$ cat src/rtl/seq_divider.sv
// seq_divider: multi-cycle radix-2 restoring integer divider.
// It produces one quotient bit per clock and supports signed or unsigned
// operation per transfer. Operands and results use valid/ready handshakes.
module seq_divider #(
  parameter int DIVIDEND_W = 16,
  parameter int DIVISOR_W  = 8,
  parameter int SIGNED_EN  = 1
) (
  input  logic                  clk,
  input  logic                  rstn,
  input  logic                  i_valid,
  output logic                  o_ready,
  input  logic [DIVIDEND_W-1:0] i_up,
  input  logic [DIVISOR_W-1:0]  i_bo,
  input  logic                  i_signed,
  output logic                  o_valid,
  input  logic                  i_ready,
  output logic [DIVIDEND_W-1:0] o_quot,
  output logic [DIVISOR_W-1:0]  o_rem,
  output logic                  o_div0,
  output logic                  o_busy
);

  localparam int CNT_W = $clog2(DIVIDEND_W);

  typedef enum logic [1:0] {IDLE, CALC, DONE} state_t;

  state_t                state_q, state_d;
  logic [CNT_W-1:0]      cnt_q, cnt_d;
  // Dividend magnitude shifts out at the top while quotient bits enter at the bottom.
  logic [DIVIDEND_W-1:0] dvd_q, dvd_d;
  logic [DIVISOR_W-1:0]  dvs_q, dvs_d;
  logic [DIVISOR_W-1:0]  part_q, part_d;
  logic                  neg_quot_q, neg_quot_d;
  logic                  neg_rem_q, neg_rem_d;
  logic [DIVIDEND_W-1:0] quot_q, quot_d;
  logic [DIVISOR_W-1:0]  rem_q, rem_d;
  logic                  div0_q, div0_d;
  logic                  valid_q, valid_d;

  logic                  sgn_op, up_neg, bo_neg;
  logic [DIVIDEND_W-1:0] up_abs;
  logic [DIVISOR_W-1:0]  bo_abs;
  logic [DIVISOR_W:0]    shifted;
  logic                  ge;
  logic [DIVISOR_W-1:0]  diff;
  logic [DIVISOR_W-1:0]  part_nxt;
  logic [DIVIDEND_W-1:0] dvd_nxt;
  logic [DIVIDEND_W-1:0] quot_fix;
  logic [DIVISOR_W-1:0]  rem_fix;

  assign o_ready = (state_q == IDLE);
  assign o_busy  = (state_q != IDLE);
  assign o_valid = valid_q;
  assign o_quot  = quot_q;
  assign o_rem   = rem_q;
  assign o_div0  = div0_q;

  // Operand magnitudes and signs for the pair being offered on the input port.
  always_comb begin
    sgn_op = (SIGNED_EN != 0) && i_signed;
    up_neg = sgn_op && i_up[DIVIDEND_W-1];
    bo_neg = sgn_op && i_bo[DIVISOR_W-1];
    up_abs = up_neg ? -i_up : i_up;
    bo_abs = bo_neg ? -i_bo : i_bo;
  end

  // One restoring-division step plus sign correction of the would-be final result.
  // The partial remainder stays below the divisor magnitude, so once shifted it
  // fits in DIVISOR_W+1 bits. The difference fits in DIVISOR_W bits.
  always_comb begin
    shifted  = {part_q, dvd_q[DIVIDEND_W-1]};
    ge       = (shifted >= {1'b0, dvs_q});
    diff     = shifted[DIVISOR_W-1:0] - dvs_q;
    part_nxt = ge ? diff : shifted[DIVISOR_W-1:0];
    dvd_nxt  = {dvd_q[DIVIDEND_W-2:0], ge};
    quot_fix = neg_quot_q ? -dvd_nxt : dvd_nxt;
    rem_fix  = neg_rem_q ? -part_nxt : part_nxt;
  end

  // FSM next state, datapath updates and result registration.
  always_comb begin
    state_d    = state_q;
    cnt_d      = cnt_q;
    dvd_d      = dvd_q;
    dvs_d      = dvs_q;
    part_d     = part_q;
    neg_quot_d = neg_quot_q;
    neg_rem_d  = neg_rem_q;
    quot_d     = quot_q;
    rem_d      = rem_q;
    div0_d     = div0_q;
    valid_d    = valid_q;
    case (state_q)
      IDLE: begin
        if (i_valid) begin
          neg_quot_d = up_neg ^ bo_neg;
          neg_rem_d  = up_neg;
          dvd_d      = up_abs;
          dvs_d      = bo_abs;
          part_d     = '0;
          if (i_bo == '0) begin
            // Zero divisor: the result is ready at once and the raw dividend bits are returned.
            quot_d  = '1;
            rem_d   = i_up[DIVISOR_W-1:0];
            div0_d  = 1'b1;
            valid_d = 1'b1;
            state_d = DONE;
          end else begin
            cnt_d   = CNT_W'(DIVIDEND_W - 1);
            state_d = CALC;
          end
        end
      end
      CALC: begin
        dvd_d  = dvd_nxt;
        part_d = part_nxt;
        cnt_d  = cnt_q - CNT_W'(1);
        if (cnt_q == '0) begin
          quot_d  = quot_fix;
          rem_d   = rem_fix;
          div0_d  = 1'b0;
          valid_d = 1'b1;
          state_d = DONE;
        end
      end
      DONE: begin
        if (i_ready) begin
          valid_d = 1'b0;
          state_d = IDLE;
        end
      end
      default: begin
        state_d = IDLE;
        valid_d = 1'b0;
      end
    endcase
  end

  // State register. An asynchronous reset aborts any division in progress.
  always_ff @(posedge clk or negedge rstn) begin
    if (!rstn) begin
      state_q    <= IDLE;
      cnt_q      <= '0;
      dvd_q      <= '0;
      dvs_q      <= '0;
      part_q     <= '0;
      neg_quot_q <= 1'b0;
      neg_rem_q  <= 1'b0;
      quot_q     <= '0;
      rem_q      <= '0;
      div0_q     <= 1'b0;
      valid_q    <= 1'b0;
    end else begin
      state_q    <= state_d;
      cnt_q      <= cnt_d;
      dvd_q      <= dvd_d;
      dvs_q      <= dvs_d;
      part_q     <= part_d;
      neg_quot_q <= neg_quot_d;
      neg_rem_q  <= neg_rem_d;
      quot_q     <= quot_d;
      rem_q      <= rem_d;
      div0_q     <= div0_d;
      valid_q    <= valid_d;
    end
  end

endmodule

$ cat config.mk
export PLATFORM = asap7
export DESIGN_NAME = seq_divider
export DESIGN_NICKNAME = d
export VERILOG_FILES = /design/src/rtl/seq_divider.sv
export SDC_FILE = /design/constraint.sdc
export NUM_CORES = 1
export LEC_CHECK = 0
export BUFFER_PORTS_ARGS = -buffer_cell BUFx4_ASAP7_75t_R
export CAP_MARGIN = 20
export CORE_ASPECT_RATIO = 0.6
export CORE_MARGIN = 1.5
export CORE_UTILIZATION = 53
export CORNER = TC
export DETAILED_ROUTE_END_ITERATION = 10
export GPL_TIMING_DRIVEN = 1
export PLACE_DENSITY = 0.76
export SYNTH_ARGS = -nofsm -noshare
export SYNTH_HDL_FRONTEND = slang
export SYNTH_SLANG_ARGS = --single-unit
$ cat constraint.sdc
# times in ps, capacitances in fF
create_clock -name clk -period 620 [get_ports clk]
set_input_delay 0 -clock clk [delete_from_list [all_inputs] [get_ports clk]]
set_output_delay 0 -clock clk [all_outputs]
set_load 5 [all_outputs]
$ cat asap7_excerpts/config.mk
# Excerpt of asap7/config.mk
# The design's config.mk overrides what is set with ?=.
export DONT_USE_CELLS          = *x1p*_ASAP7* *xp*_ASAP7*
export DONT_USE_CELLS          += SDF* ICG*
export MIN_ROUTING_LAYER       ?= M2
export MIN_CLK_ROUTING_LAYER   ?= M4
export MAX_ROUTING_LAYER       ?= M7
$ cat asap7_excerpts/tech.lef
# Excerpt of asap7/lef/asap7_tech_1x_201209.lef
LAYER M2
  TYPE ROUTING ;
  DIRECTION HORIZONTAL ;
  WIDTH 0.018 ;
  PITCH 0.045 0.036 ;
END M2
LAYER M3
  TYPE ROUTING ;
  DIRECTION VERTICAL ;
  PITCH 0.036 ;
  WIDTH 0.018 ;
END M3
LAYER M4
  TYPE ROUTING ;
  DIRECTION HORIZONTAL ;
  PITCH 0.048 ;
  WIDTH 0.024 ;
END M4
LAYER M5
  TYPE ROUTING ;
  DIRECTION VERTICAL ;
  PITCH 0.048 ;
  WIDTH 0.024 ;
END M5
LAYER M6
  TYPE ROUTING ;
  DIRECTION HORIZONTAL ;
  PITCH 0.064 ;
  WIDTH 0.032 ;
END M6
LAYER M7
  TYPE ROUTING ;
  DIRECTION VERTICAL ;
  PITCH 0.064 ;
  WIDTH 0.032 ;
  TYPE ROUTING ;
  DIRECTION VERTICAL ;
END M7
# Excerpt of asap7/lef/asap7sc7p5t_28_R_1x_220121a.lef
SITE asap7sc7p5t
  CLASS CORE ;
  SIZE 0.054 BY 0.270 ;
END asap7sc7p5t
$ cat asap7_excerpts/setRC.tcl
# Excerpt of asap7/setRC.tcl
# Resistance in kohm and capacitance in fF, per um of wire. Final timing uses extracted values instead.
set_layer_rc -layer M2 -resistance 4.62311E-02 -capacitance 1.84542E-01
set_layer_rc -layer M3 -resistance 3.63251E-02 -capacitance 1.53955E-01
set_layer_rc -layer M4 -resistance 2.03083E-02 -capacitance 1.89434E-01
set_layer_rc -layer M5 -resistance 1.93005E-02 -capacitance 1.71593E-01
set_layer_rc -layer M6 -resistance 1.18619E-02 -capacitance 1.76146E-01
set_layer_rc -layer M7 -resistance 1.25311E-02 -capacitance 1.47030E-01
set_wire_rc -signal -resistance 3.23151E-02 -capacitance 1.73323E-01
set_wire_rc -clock -resistance 5.13971E-02 -capacitance 1.44549E-01
$ cat asap7_excerpts/cells.lib
/* An excerpt, not the whole library; the values are those that the flow read. It holds, for a
   selection of cell families, the type with the most total area after synthesis (run 1). It also
   covers part of the worst setup path after synthesis (run 1). Some of that path's arcs have their
   delay table, in full. Of an arc's conditions, only those that set its delay on the path are kept.
   Units and nominal conditions, the same in each file, are given once. Everything else is left out.
   */
/* asap7/lib/NLDM/asap7sc7p5t_AO_RVT_TT_nldm_211120.lib.gz */
library (asap7sc7p5t_AO_RVT_TT_nldm_211120) {
  delay_model : table_lookup;
  capacitive_load_unit (1,ff);
  leakage_power_unit : "1pW";
  time_unit : "1ps";
  voltage_unit : "1V";
  input_threshold_pct_fall : 50;
  input_threshold_pct_rise : 50;
  nom_temperature : 25;
  nom_voltage : 0.7;
  output_threshold_pct_fall : 50;
  output_threshold_pct_rise : 50;
  slew_lower_threshold_pct_fall : 10;
  slew_lower_threshold_pct_rise : 10;
  slew_upper_threshold_pct_fall : 90;
  slew_upper_threshold_pct_rise : 90;
  operating_conditions (PVT_0P7V_25C) {
    process : 1;
    temperature : 25;
    voltage : 0.7;
  }
  lu_table_template (delay_template_7x7_x1) {
    variable_1 : input_net_transition;
    variable_2 : total_output_net_capacitance;
  }
  cell (AO21x1_ASAP7_75t_R) {
    area : 0.08748;
    leakage_power () {
      value : 121.333;
    }
    pin (Y) {
      direction : output;
      function : "(A1 * A2) + (B)";
    }
    pin (A1) {
      direction : input;
      capacitance : 0.556025;
    }
    pin (A2) {
      direction : input;
      capacitance : 0.57002;
    }
    pin (B) {
      direction : input;
      capacitance : 0.570737;
    }
  }
  cell (AO221x1_ASAP7_75t_R) {
    area : 0.1458;
    pin (Y) {
      direction : output;
      function : "(A1 * A2) + (B1 * B2) + (C)";
      timing () {
        related_pin : "C";
        timing_sense : positive_unate;
        timing_type : combinational;
        when : "(A1 * !A2 * !B1 * !B2)";
        cell_rise (delay_template_7x7_x1) {
          index_1 ("5, 10, 20, 40, 80, 160, 320");
          index_2 ("0.72, 1.44, 2.88, 5.76, 11.52, 23.04, 46.08");
          values ( \
            "17.7606, 21.0098, 26.9605, 38.4528, 61.2283, 106.649, 197.398", \
            "19.5392, 22.7839, 28.7486, 40.2784, 63.0087, 108.433, 199.176", \
            "22.9005, 26.1287, 32.0901, 43.6086, 66.3974, 111.837, 202.594", \
            "28.5142, 31.8007, 37.8167, 49.3475, 72.1611, 117.6, 208.366", \
            "36.2168, 39.6353, 45.7017, 57.277, 80.1444, 125.644, 216.389", \
            "46.5905, 50.2392, 56.4637, 68.0518, 90.8561, 136.501, 227.264", \
            "60.1638, 64.3535, 70.9533, 82.5993, 105.532, 150.936, 242.145" \
          );
        }
      }
    }
    pin (A1) {
      direction : input;
      capacitance : 0.47191;
    }
    pin (A2) {
      direction : input;
      capacitance : 0.437606;
    }
    pin (B1) {
      direction : input;
      capacitance : 0.517836;
    }
    pin (B2) {
      direction : input;
      capacitance : 0.484954;
    }
    pin (C) {
      direction : input;
      capacitance : 0.481658;
    }
  }
}
/* asap7/lib/NLDM/asap7sc7p5t_SEQ_RVT_TT_nldm_220123.lib */
library (asap7sc7p5t_SEQ_RVT_TT_nldm_220123) {
  cell (DFFASRHQNx1_ASAP7_75t_R) {
    area : 0.37908;
    leakage_power () {
      value : 288.555;
    }
    pin (QN) {
      direction : output;
      function : "IQN";
    }
    pin (CLK) {
      direction : input;
      capacitance : 0.462899;
    }
    pin (D) {
      direction : input;
      capacitance : 0.561679;
    }
    pin (RESETN) {
      direction : input;
      capacitance : 0.73979;
    }
    pin (SETN) {
      direction : input;
      capacitance : 1.07945;
    }
    ff (IQN,IQNN) {
      clear : "!SETN";
      clocked_on : "CLK";
      next_state : "!D";
      preset : "!RESETN";
    }
  }
}
/* asap7/lib/NLDM/asap7sc7p5t_SIMPLE_RVT_TT_nldm_211120.lib.gz */
library (asap7sc7p5t_SIMPLE_RVT_TT_nldm_211120) {
  lu_table_template (delay_template_7x7_x1) {
    variable_1 : input_net_transition;
    variable_2 : total_output_net_capacitance;
  }
  cell (AND2x2_ASAP7_75t_R) {
    area : 0.08748;
    pin (Y) {
      direction : output;
      function : "(A * B)";
      timing () {
        related_pin : "B";
        timing_sense : positive_unate;
        timing_type : combinational;
        cell_fall (delay_template_7x7_x1) {
          index_1 ("5, 10, 20, 40, 80, 160, 320");
          index_2 ("1.44, 2.88, 5.76, 11.52, 23.04, 46.08, 92.16");
          values ( \
            "19.0076, 22.1021, 27.4, 37.0981, 55.9564, 93.4625, 168.359", \
            "20.6979, 23.8095, 29.1045, 38.8141, 57.6798, 95.1968, 170.106", \
            "24.3725, 27.4639, 32.7735, 42.4365, 61.305, 98.8263, 173.737", \
            "30.8326, 34.0313, 39.3245, 49.0644, 67.8802, 105.382, 180.273", \
            "39.9316, 43.3393, 48.9381, 58.8166, 77.7734, 115.191, 190.062", \
            "52.7046, 56.5145, 62.5248, 72.6568, 91.5942, 129.17, 203.843", \
            "70.514, 74.9035, 81.5415, 92.181, 111.274, 148.692, 223.792" \
          );
        }
      }
    }
    pin (A) {
      direction : input;
      capacitance : 0.483326;
    }
    pin (B) {
      direction : input;
      capacitance : 0.526322;
    }
  }
  cell (FAx1_ASAP7_75t_R) {
    area : 0.20412;
    pin (CON) {
      direction : output;
      function : "(!A * !B) + (!A * !CI) + (!B * !CI)";
      timing () {
        related_pin : "CI";
        timing_sense : negative_unate;
        timing_type : combinational;
        when : "(!A * B)";
        cell_rise (delay_template_7x7_x1) {
          index_1 ("5, 10, 20, 40, 80, 160, 320");
          index_2 ("0.72, 1.44, 2.88, 5.76, 11.52, 23.04, 46.08");
          values ( \
            "18.5292, 24.3588, 35.7799, 58.4032, 103.493, 193.529, 373.62", \
            "20.0723, 25.8776, 37.3081, 60.1437, 105.255, 195.299, 375.353", \
            "23.0903, 28.9828, 40.3977, 63.193, 108.287, 198.24, 378.392", \
            "29.4827, 35.5839, 47.0042, 69.6555, 114.823, 204.723, 384.704", \
            "38.4409, 46.6601, 60.2238, 83.0802, 127.573, 217.715, 398.184", \
            "50.8361, 61.5532, 79.7082, 108.747, 155.583, 244.996, 424.536", \
            "67.4513, 81.5754, 105.874, 144.815, 205.82, 300.854, 479.231" \
          );
        }
      }
    }
    pin (SN) {
      direction : output;
      function : "(A * B * !CI) + (A * !B * CI) + (!A * B * CI) + (!A * !B * !CI)";
    }
    pin (A) {
      direction : input;
      capacitance : 1.82696;
    }
    pin (B) {
      direction : input;
      capacitance : 1.99671;
    }
    pin (CI) {
      direction : input;
      capacitance : 1.49446;
    }
  }
  cell (XNOR2x2_ASAP7_75t_R) {
    area : 0.16038;
    leakage_power () {
      value : 236.537;
    }
    pin (Y) {
      direction : output;
      function : "(A * B) + (!A * !B)";
    }
    pin (A) {
      direction : input;
      capacitance : 0.972655;
    }
    pin (B) {
      direction : input;
      capacitance : 0.940348;
    }
  }
}
-- Word level (Yosys, flattened, before mapping)
Cells that the tools add are included.
- add/sub/neg operators: 6
- multiply operators: 0
- divide/modulo/power cells: 0
- $lt $le $gt $ge: 1
- equality and inequality tests: 7
- shift-type cells: 0
- multiplexer cells: 32
- bitwise logic cells: 1
- reduce and logical (&&, ||, !) cells: 13
- operators by type and width (cell ; number):
    16-bit two-way mux ; 6
    16-bit case mux with 2 select lines ; 2
    8-bit two-way mux ; 7
    16-bit negation ; 2
    8-bit case mux with 2 select lines ; 2
    8-bit negation ; 2
    9-bit by 8-bit greater-or-equal comparator with 1-bit output ; 1
    8-bit zero test ; 1
    2-bit two-way mux ; 4
    4-bit two-way mux ; 2
    2-bit != test, second input constant ; 4
    4-bit case mux with 2 select lines ; 1
    4-bit AND reduction ; 2
    8-bit subtractor ; 1
    2-bit case mux with 3 select lines ; 1
    3-bit AND reduction ; 2
    1-bit two-way mux ; 5
    4-bit zero test ; 1
    2-bit AND reduction ; 2
    2-bit nonzero test ; 2
    4-bit by 1-bit subtractor with 4-bit output, second input constant ; 1
    1-bit case mux with 3 select lines ; 1
    2-bit by 1-bit equality test with 1-bit output, second input constant ; 1
    2-bit equality test, second input constant ; 1
    5 further kinds ; 6
- register bits: 66
- latch bits: 0
- bits in writable memories: 0
- memory bits (read-only): 0
- output and inout bits: 28
- memories kept: 0

-- Longest topological paths before layout
Gate-level depths: netlist (run 1).
- word-level depth: 6
- mapped depth: 13
- mapped depth without buffers: 13

-- Worst setup path after synthesis (run 1)
No wires, ideal clock.
- kind: reg2reg
- from: register dvs_q[1]
- to: register rem_q[6], in the netlist o_rem[6]
- setup time: 20.3 ps
- arrival: 397.3 ps
- required time: 599.7 ps
- slack: 202.4 ps
- stages on the path, launching flop included: 14
- path buffers: 0
- cell sequence: DFFASRHQNx1 -> INVx1 -> AO21x1 -> AO22x1 -> AND2x2 -> FAx1 -> MAJx2 -> MAJx2 -> XNOR2x2 -> OR3x1 -> AO21x2 -> NAND2x1 -> AO221x1 -> OA211x2
- cells in the longest elaborated chain, start to end: 6
- elaborated cells between the ends (all ways): 7
- those cells by class: add/sub: 2; order compare: 1; mux: 4
- ends and longest elaborated chain (element ; line ; text):
    start, declared ; 32 ; logic [DIVISOR_W-1:0] dvs_q, dvs_d;
    start signal, assigned ; 158 ; dvs_q <= dvs_d;
    8-bit subtractor / 9-bit by 8-bit greater-or-equal comparator with 1-bit output (equally long branches) ; 74, 73 ;
    8-bit two-way mux (*) ; 75 ; part_nxt = ge ? diff : shifted[DIVISOR_W-1:0];
    8-bit negation ; 78 ; rem_fix = neg_rem_q ? -part_nxt : part_nxt;
    8-bit two-way mux (*) ; 78 ;
    8-bit two-way mux (*) ; 119 ; if (cnt_q == '0) begin
    8-bit case mux with 2 select lines (*) ; 94 ; case (state_q)
    end signal, assigned ; 163 ; rem_q <= rem_d;
    end, declared ; 37 ; logic [DIVISOR_W-1:0] rem_q, rem_d;
Mark *: on every way between the ends. The rest lies on a longest branch, timed or not. The select of a mux whose other input is x is not followed.
A chain may end at the register's enable or synchronous reset.

-- Worst setup path in the final report (run 1)
- from: register part_q[3]
- to: register rem_q[5], in the netlist o_rem[5]
- cells in the longest elaborated chain, start to end: 6
- elaborated cells between the ends (all ways): 7
- those cells by class: add/sub: 2; order compare: 1; mux: 4
- ends and longest elaborated chain (element ; line ; text):
    start, declared ; 33 ; logic [DIVISOR_W-1:0] part_q, part_d;
    start signal, assigned ; 159 ; part_q <= part_d;
    8-bit subtractor / 9-bit by 8-bit greater-or-equal comparator with 1-bit output (equally long branches) ; 74, 73 ;
    8-bit two-way mux (*) ; 75 ;
    8-bit negation ; 78 ;
    8-bit two-way mux (*) ; 78 ;
    8-bit two-way mux (*) ; 119 ;
    8-bit case mux with 2 select lines (*) ; 94 ;
Marks and branches as above.

-- The excerpt's cells in the synthesized netlist (run 1)
- cells by type (library cell ; number ; area (um^2)):
    DFFASRHQNx1 ; 66 ; 25.019
    XNOR2x2 ; 30 ; 4.811
    AO21x1 ; 36 ; 3.149
    AND2x2 ; 27 ; 2.362
    AO221x1 ; 3 ; 0.437
    FAx1 ; 2 ; 0.408
    other types (36) ; 332 ; 32.951
    total ; 496 ; 69.138

-- Cell delays on the worst setup path before layout (run 1)
No wires, ideal clock.
- kind: reg2reg
- clock arrival at the launching flip-flop: 0.0 ps
- arcs (library cell ; arc ; edges ; slew at the input (ps) ; load capacitance (fF) ; arc delay (ps)):
    DFFASRHQNx1 ; CLK->QN ; rise->rise ; 0.0 ; 2.44 ; 60.7
    INVx1 ; A->Y ; rise->fall ; 35.4 ; 2.15 ; 20.0
    AO21x1 ; B->Y ; fall->fall ; 22.4 ; 1.42 ; 28.1
    AO22x1 ; B1->Y ; fall->fall ; 14.8 ; 0.53 ; 26.8
    AND2x2 ; B->Y ; fall->fall ; 10.5 ; 1.49 ; 21.0
    FAx1 ; CI->CON ; fall->rise ; 10.2 ; 1.90 ; 29.6
    MAJx2 ; C->Y ; rise->rise ; 57.1 ; 0.96 ; 32.6
    MAJx2 ; C->Y ; rise->rise ; 11.2 ; 0.94 ; 23.4
    XNOR2x2 ; B->Y ; rise->fall ; 11.0 ; 1.51 ; 36.0
    OR3x1 ; C->Y ; fall->fall ; 12.6 ; 0.57 ; 28.9
    AO21x2 ; A2->Y ; fall->fall ; 11.3 ; 4.63 ; 32.3
    NAND2x1 ; B->Y ; fall->rise ; 21.9 ; 0.48 ; 12.5
    AO221x1 ; C->Y ; rise->rise ; 14.1 ; 0.39 ; 19.5
    OA211x2 ; B->Y ; rise->rise ; 11.1 ; 0.56 ; 25.9
- arrival: 397.3 ps
- required time: 599.7 ps
- slack: 202.4 ps

==> key figures, run 1 <==
Floorplan
  – Number of core rows: 32
  – Chip Width: 17.7 µm
  – Area of the core: 127 µm²
  – IO Count: 57
  – Die Ht: 11.8 µm
  – Initial standard-cell utilization of the core: 54.5%
  – Floorplan die area: 210 µm²

STA
  – RSZ-0062 raised after global routing: false
  – Max-slew violations: 0
  – Fmax: 2200 MHz
  – Final TNS setup: 0 ps
  – Transition time at the pin with the least slew margin: 228 ps
  – Hold Fails Final Rpt: 0
  – Setup skew after layout: 4.01 ps
  – Slew HR: 28.7%
  – Clock period minus worst slack: 454 ps
  – Final cycle utilization of the critical path: 73.2%
  – Number of failing setup endpoints in the final timing report: 0

Detailed routing
  – Wl on M2: 626 µm
  – Via count normalized by instance count: 7.60
  – Routed via count: 5389
  – Post-route ant nets: 0
  – DRC: 0
  – M3 wire length: 678 µm
  – Routed length on M4: 191 µm
  – Pre-antenna DRT Iters: 4
  – First DRT Iteration DRCs: 200
  – Routed length per placed instance: 2.17 µm
  – Total length of routed wires: 1540 µm

Synth
  – Average size of a mapped cell: 0.139 µm²
  – Cell Area, Synth: 69.1 µm²
  – Largest family of logic cells by synthesized area: compound AO/OA/AOI/OAI gates
  – Area share of and/or/nand/nor cells after synthesis: 17.9%
  – Yosys warns: 1
  – Share of async-settable or async-resettable flops after synthesis: 100%
  – Number of instances in the synthesized netlist: 496
  – Post-synthesis share of cell area spent on xor and xnor gates: 9.74%
  – Most frequently used flop master after synthesis: DFFASRHQNx1_ASAP7_75t_R
  – Sequential area share after synthesis: 36.2%
  – Adder and majority cell fraction of the synthesized area: 0.970%
  – Register bit count reported by yosys: 66
  – Count of different cell masters after synthesis: 42
  – Complex-gate fraction of the synthesized area: 27.5%

Placement
  – Final GP Congestion: 0.569
  – HPWL after detailed placement: 1100 µm
  – Quantity of I/O buffers inserted on ports: 56

Clocking
  – Post-CTS setup repair buffer count: 0
  – CTS clock-pin slew for the worst setup and hold paths: 24 ps
  – Latest clock arrival within the worst-skew pair: 64 ps
  – CTS H-Tree Depth: 3
  – Number of buffers inserted during clock tree synthesis: 9
  – Max Buffers Root-to-Sink: 2
  – Sink count of the clock tree: 66
  – CTS Root Buffer Type: BUFx4_ASAP7_75t_R
  – Clock tree from TritonCTS: built

Pwr
  – Power density cells: 11300 nW/µm²
  – Total power after layout: 924 µW
  – VDD IR max: 3.17 mV
  – LEAKAGE: 0.0595 µW

Global route
  – Aggregate global-route resource usage: 8.97%
  – Global-route congestion overflow total: 0
  – First-pass GRT wire length: 2430 µm
  – Number of global-route vias before repair: 4692
  – Largest net degree at the start of global routing: 67

Finish
  – Fraction of final layout cells sized beyond drive strength 1: 41.2%
  – NumNets Final: 671
  – Count of inserted antenna diode cells: 0
  – Signed area change from the synthesized netlist to the final layout: 18.7%

Setup path
  – Endpoint kind of the worst setup timing path: flip-flop
  – Data required, critical path: 663 ps
  – Maximum fanout encountered on the critical timing path: 13
  – Startpoint type of the worst setup path: flip-flop
  – Data arrival time at the worst-slack endpoint: 497 ps
  – Worst setup path category: flip-flop to flip-flop

Run
  – Maxcap violations: 0

Outcome
  – Outcome: finished, final reports clean

Min path
  – Worst hold path type: primary input to flip-flop
final timing paths:
path,cells past startpoint,to,startpoint,slack [ps]
worst max register to register,9,o_rem[5]$_DFFE_PN0P_,part_q[3]$_DFFE_PN0P_,166
worst min-delay path,5,dvd_q[8]$_DFFE_PN0P_,i_up[8],2
worst min register to register,1,o_quot[2]$_DFFE_PN0P_,o_quot[2]$_DFFE_PN0P_,56
max in group asynchronous,5,o_valid$_DFFE_PN0P_,rstn,560
min in group asynchronous,5,o_rem[4]$_DFFE_PN0P_,rstn,5
worst max-delay path,9,o_rem[5]$_DFFE_PN0P_,part_q[3]$_DFFE_PN0P_,166
routing by layer:
| layer | track usage (%) | up-vias |
|---|---|---|
| M1 | - | 1939 |
| M2 | 22.8 | 3004 |
| M3 | 16.1 | 392 |
| M7 | 0 | - |
| M4 | 2.97 | 52 |
| M6 | 0 | 0 |
| M5 | 2.14 | 2 |
worst max-delay path, stage by stage (launching register included):
cell,delay [ps]
DFFASRHQNx1_ASAP7_75t_R,90
OR2x2_ASAP7_75t_R,34
AO221x1_ASAP7_75t_R,31
AO31x2_ASAP7_75t_R,31
AO221x2_ASAP7_75t_R,61
OR3x1_ASAP7_75t_R,48
AOI22x1_ASAP7_75t_R,48
AO31x2_ASAP7_75t_R,34
XNOR2x2_ASAP7_75t_R,36
AOI221x1_ASAP7_75t_R,14
state kept, by name (all words and copies together), names as in the netlist, 2 cells and up:
name and count:
o_quot 16, cnt_q 4, dvs_q 8, o_rem 8
part_q 8, state_q 2, dvd_q 16
Yosys cell counts, types with 3 or more instances:
library cell,count,area share [%]
NOR2x1_ASAP7_75t_R,4,0.51
OA222x2_ASAP7_75t_R,5,1.3
OR2x2_ASAP7_75t_R,14,1.8
AOI21x1_ASAP7_75t_R,10,1.7
AND2x2_ASAP7_75t_R,27,3.4
BUFx6f_ASAP7_75t_R,3,0.63
OA21x2_ASAP7_75t_R,30,4.4
AO32x1_ASAP7_75t_R,6,1.0
OA211x2_ASAP7_75t_R,11,1.9
OA31x2_ASAP7_75t_R,3,0.95
XOR2x2_ASAP7_75t_R,12,2.8
OAI21x1_ASAP7_75t_R,13,2.2
OR3x1_ASAP7_75t_R,30,3.8
INVx1_ASAP7_75t_R,63,4.0
AOI221x1_ASAP7_75t_R,3,0.89
NAND2x1_ASAP7_75t_R,23,2.9
BUFx2_ASAP7_75t_R,27,2.8
AO31x2_ASAP7_75t_R,8,2.7
DFFASRHQNx1_ASAP7_75t_R,66,36
XNOR2x2_ASAP7_75t_R,30,7.0
OAI22x1_ASAP7_75t_R,3,0.63
AND3x1_ASAP7_75t_R,27,3.4
AND4x1_ASAP7_75t_R,5,0.74
AO221x1_ASAP7_75t_R,3,0.63
AOI22x1_ASAP7_75t_R,11,2.3
AO21x1_ASAP7_75t_R,36,4.6
stage by stage:
stage / util (%) / setup WS [ps] / cell area, µm² / std cells / hold WS, ps
floorplan: - / 202 / 72.0 / 561 / -21.2
global placement: 60.8 / 179 / 77.2 / 651 / 33.6
detailed placement: 60.8 / 173 / 77.2 / 651 / 33.8
CTS: 64.6 / 172 / 81.9 / 707 / 0.361
global route: 64.7 / 158 / 82.1 / 709 / 0.0202
finish: 64.7 / 166 / 82.1 / 709 / 2.12
final cells by class:
type	count	area [µm²]
Sequential cell	66	25.0
Fill cell	663	44.8
Clock inverter	5	0.423
Timing Repair Buffer	100	9.05
Clock buffer	11	1.33
Inverter	63	2.76
Tie cell	66	2.89
Multi-Input combinational cell	334	38.7
Tap cell	64	1.87
timing repair:
item | in CTS | in global routing
hold endpoints to repair | 96 | 2
hold buffers | 40 | 2
setup endpoints to repair | 0 | 0
placed cells by master, fill, tap and decap left out, types with 3 or more instances in the layout:
cell and count:
TIEHIx1_ASAP7_75t_R 66, AND4x1_ASAP7_75t_R 5, DFFASRHQNx1_ASAP7_75t_R 66, AO21x1_ASAP7_75t_R 36, OA211x2_ASAP7_75t_R 11, XOR2x2_ASAP7_75t_R 12, AO221x1_ASAP7_75t_R 3, OR2x2_ASAP7_75t_R 14
NOR2x1_ASAP7_75t_R 4, AO31x2_ASAP7_75t_R 8, OA21x2_ASAP7_75t_R 30, AND2x2_ASAP7_75t_R 27, AOI22x1_ASAP7_75t_R 11, AOI21x1_ASAP7_75t_R 10, OAI22x1_ASAP7_75t_R 3, AND3x1_ASAP7_75t_R 27
OA222x2_ASAP7_75t_R 5, OR3x1_ASAP7_75t_R 30, XNOR2x2_ASAP7_75t_R 30, NAND2x1_ASAP7_75t_R 23, OA31x2_ASAP7_75t_R 3, BUFx2_ASAP7_75t_R 41, AOI221x1_ASAP7_75t_R 3, BUFx4_ASAP7_75t_R 65
INVx1_ASAP7_75t_R 63, OAI21x1_ASAP7_75t_R 13, AO32x1_ASAP7_75t_R 6
power breakdown:
group          internal (µW)  total, µW  leakage (µW)  switching (µW)
clock                   43.3       94.0       0.00217            50.7
sequential               205        277        0.0118            72.2
combinational            267        553        0.0456             286
cell families after synthesis:
| group | Yosys count |
|---|---|
| xor+xnor | 42 |
| other cells | 1 |
| fa+ha+maj | 4 |
| compound gates | 152 |
| simple gates | 136 |
| buf+inv | 95 |
| flops | 66 |
Note: power is estimated with default switching activity, not from simulation.
==> run 2, diff against run 1 <==
--- a/config.mk
+++ b/config.mk
@@ -13,7 +13,7 @@
 export CORNER = TC
 export DETAILED_ROUTE_END_ITERATION = 10
 export GPL_TIMING_DRIVEN = 1
-export PLACE_DENSITY = 0.76
+export PLACE_DENSITY = 0.79
 export SYNTH_ARGS = -nofsm -noshare
 export SYNTH_HDL_FRONTEND = slang
 export SYNTH_SLANG_ARGS = --single-unit
==> constraint.sdc (replaced) <==
# times in ps, capacitances in fF
create_clock -name clk -period 360 [get_ports clk]
set_input_delay 0 -clock clk [delete_from_list [all_inputs] [get_ports clk]]
set_output_delay 0 -clock clk [all_outputs]
set_load 5 [all_outputs]
==> run 2 against run 1 <==
Design area increased by 8.3%. Sequential power is 65% higher. Critical path depth increased by 4. Critical path type unchanged. Worst hold slack better by 0.44 ps. The run now ends with negative setup slack unresolved. Combinational power up 110%. Largest cell class unchanged. Utilization grew 5.4 points. Cell count grew 9.6%. Largest power group unchanged. Global-route usage up 0.66 points.
==> key figures, run 2 (synthesis gave the netlist of run 1 again) <==
Outcome
  – Outcome: finished with violations
  – Failing checks: negative setup slack

Detailed routing
  – Routed via count: 5652 (+4.9%)
  – Routed length on M4: 249 µm (+30%)
  – Uppermost routed layer: M6
  – Routed length per placed instance: 2.14 µm (-1.3%)
  – Pre-antenna DRT Iters: 4 (unchanged)
  – Via count normalized by instance count: 7.27 (-4.3%)
  – Total length of routed wires: 1670 µm (+8.2%)
  – DRC: 0 (unchanged)
  – M3 wire length: 773 µm (+14%)
  – First DRT Iteration DRCs: 156 (-22%)
  – Wl on M2: 599 µm (-4.3%)
  – Post-route ant nets: 0 (unchanged)

Floorplan
  – Die Ht: 11.8 µm (unchanged)
  – IO Count: 57 (unchanged)
  – Area of the core: 127 µm² (unchanged)
  – Chip Width: 17.7 µm (unchanged)
  – Number of core rows: 32 (unchanged)
  – Initial standard-cell utilization of the core: 54.5% (unchanged)
  – Floorplan die area: 210 µm² (unchanged)

Clocking
  – Clock tree from TritonCTS: built
  – Latest clock arrival within the worst-skew pair: 64 ps (about the same)
  – Max Buffers Root-to-Sink: 2 (unchanged)
  – Sink count of the clock tree: 66 (unchanged)
  – CTS H-Tree Depth: 3 (unchanged)
  – Number of buffers inserted during clock tree synthesis: 9 (unchanged)
  – CTS clock-pin slew for the worst setup and hold paths: 24 ps (about the same)
  – CTS Root Buffer Type: BUFx4_ASAP7_75t_R

Global route
  – Number of global-route vias before repair: 5181 (+10%)
  – Global-route congestion overflow total: 0 (unchanged)
  – Largest net degree at the start of global routing: 67 (unchanged)
  – First-pass GRT wire length: 2620 µm (+7.9%)
  – Aggregate global-route resource usage: 9.63% (+0.66 points)

Finish
  – Post-route cell area: 88.9 µm² (+8.3%)
  – Count of inserted antenna diode cells: 0 (unchanged)
  – Most used cells in the layout excluding fill and tap cells: DFFASRHQNx1_ASAP7_75t_R (66), TIEHIx1_ASAP7_75t_R (66), BUFx3_ASAP7_75t_R (66), BUFx4_ASAP7_75t_R (65), INVx1_ASAP7_75t_R (60)
  – Signed area change from the synthesized netlist to the final layout: 28.6%
  – Number of filler cells placed in the layout: 594 (-10%)
  – NumNets Final: 739 (+10%)
  – Fraction of final layout cells sized beyond drive strength 1: 47.7% (+6.4 points)

Placement
  – Post-placement cell area: 82.1 µm² (+6.4%)
  – Quantity of I/O buffers inserted on ports: 56 (unchanged)
  – HPWL after detailed placement: 1200 µm (+8.7%)
  – Worst slack at placement: -62.2 ps (-235 ps)
  – Final GP Congestion: 0.565 (-0.72%)

STA
  – Setup skew after layout: 3.93 ps (-0.0828 ps)
  – Crit path setup slack, layout: -65.1 ps (-231 ps)
  – Final cycle utilization of the critical path: 118% (+45 points)
  – Hold Fails Final Rpt: 0 (unchanged)
  – Number of failing setup endpoints in the final timing report: 25 (+25)
  – RSZ-0062 raised after global routing: true
  – Slew HR: 56.6% (+28 points)
  – Max-slew violations: 0 (unchanged)
  – Fmax: 2350 MHz (+6.8%)
  – Clock period minus worst slack: 425 ps (-28.9 ps)
  – Transition time at the pin with the least slew margin: 139 ps (-89.3 ps)

Setup path
  – Flop2flop setup slack: -65 ps (-231 ps)
  – Reg2reg path depth: 13 (+4)
  – Endpoint kind of the worst setup timing path: flip-flop
  – Capturing point of the worst reg2reg path: o_rem[6]$_DFFE_PN0P_
  – Startpoint type of the worst setup path: flip-flop
  – Worst setup path category: flip-flop to flip-flop
  – Data arrival time at the worst-slack endpoint: 472 ps (-25 ps)
  – Data required, critical path: 407 ps (-256 ps)
  – Startpoint of the lowest-slack register-to-register path: dvs_q[0]$_DFFE_PN0P_
  – Maximum fanout encountered on the critical timing path: 5 (-8)

Run
  – Maxcap violations: 0 (unchanged)

Min path
  – Worst hold path type: primary input to flip-flop
  – Hold Path End: dvd_q[10]$_DFFE_PN0P_
  – Hold Path Cell Cnt: 5 (unchanged)
  – Worst min-delay path startpoint: i_up[10]

Pwr
  – LEAKAGE: 0.0716 µW (+20%)
  – Power density cells: 19700 nW/µm² (+75%)
  – VDD IR max: 5.96 mV (+88%)
run 2: cell types whose count changed in the layout (fill, tap and decap cells not counted), moves of 2 or more:
cell                delta
BUFx2_ASAP7_75t_R      -5
INVx2_ASAP7_75t_R      +3
BUFx10_ASAP7_75t_R     -2
BUFx3_ASAP7_75t_R     +64
BUFx6f_ASAP7_75t_R     +8
INVx1_ASAP7_75t_R      -3
run 2: critical path, stage by stage, from the launching register on:
cell and delay [ps]:
DFFASRHQNx1_ASAP7_75t_R 66, INVx2_ASAP7_75t_R 17, AO21x1_ASAP7_75t_R 28, AO22x1_ASAP7_75t_R 27
AND2x2_ASAP7_75t_R 23, FAx1_ASAP7_75t_R 34, MAJx2_ASAP7_75t_R 32, MAJx2_ASAP7_75t_R 23
XNOR2x2_ASAP7_75t_R 36, OR3x1_ASAP7_75t_R 27, AO21x2_ASAP7_75t_R 33, NAND2x1_ASAP7_75t_R 14
AO221x1_ASAP7_75t_R 20, OA211x2_ASAP7_75t_R 27
run 2: worst max path at each step:
stage,start,endpoint,cells after the start,slack (ps)
3_5_place_dp,dvs_q[0]$_DFFE_PN0P_,o_rem[6]$_DFFE_PN0P_,13,-62
4_1_cts,dvs_q[0]$_DFFE_PN0P_,o_rem[6]$_DFFE_PN0P_,13,-64
3_3_place_gp,dvs_q[0]$_DFFE_PN0P_,o_rem[6]$_DFFE_PN0P_,13,-53
6_report,dvs_q[0]$_DFFE_PN0P_,o_rem[6]$_DFFE_PN0P_,13,-65
5_1_grt,dvs_q[0]$_DFFE_PN0P_,o_rem[7]$_DFFE_PN0P_,12,-76
2_1_floorplan,dvs_q[1]$_DFFE_PN0P_,o_rem[6]$_DFFE_PN0P_,13,-56
run 2: what timing repair did:
item | in CTS | in global routing
cloned | 1 | 0
hold buffers | 36 | 1
setup buffers | 13 | 8
pin swaps | 29 | 22
hold endpoints to repair | 94 | 1
endpoints found under the setup margin | 23 | 25
run 2: where the power goes:
group | total [µW] | switching (µW) | internal (µW)
Clock | 149 | 87.6 | 61.8
Combinational | 1150 | 559 | 587
Sequential | 457 | 105 | 352
run 2: stage by stage:
stage,hold WS [ps],setup TNS (ps),total power [µW],utilization (%),std cells
finish,2.56,-547,1750,70.0,777
global route,0.106,-789,1810,70.0,777
CTS,0.621,-370,1730,69.5,771
detailed placement,33.2,-594,1530,64.7,706
global placement,33.3,-480,1510,64.7,706
floorplan,-21.2,-431,1280,-,561
run 2: layer usage:
layer | global-route usage (%) | up-vias
M7 | 0 | -
M6 | 0 | 0
M5 | 2.06 | 4
M4 | 3.37 | 54
M3 | 18.7 | 473
M2 | 22.9 | 3042
M1 | - | 2079
run 2: layout make-up:
class                   count  area, µm²  share of cell area (%)
clock inverters             6      0.496                   0.558
clock buffers              10       1.09                    1.23
flip-flops and latches     66       25.0                    28.1
multi-input cells         335       39.3                    44.2
inverters                  63       2.80                    3.15
well taps                  64       1.87                    2.10
tie cells                  66       2.89                    3.25
repair buffers            167       15.5                    17.4
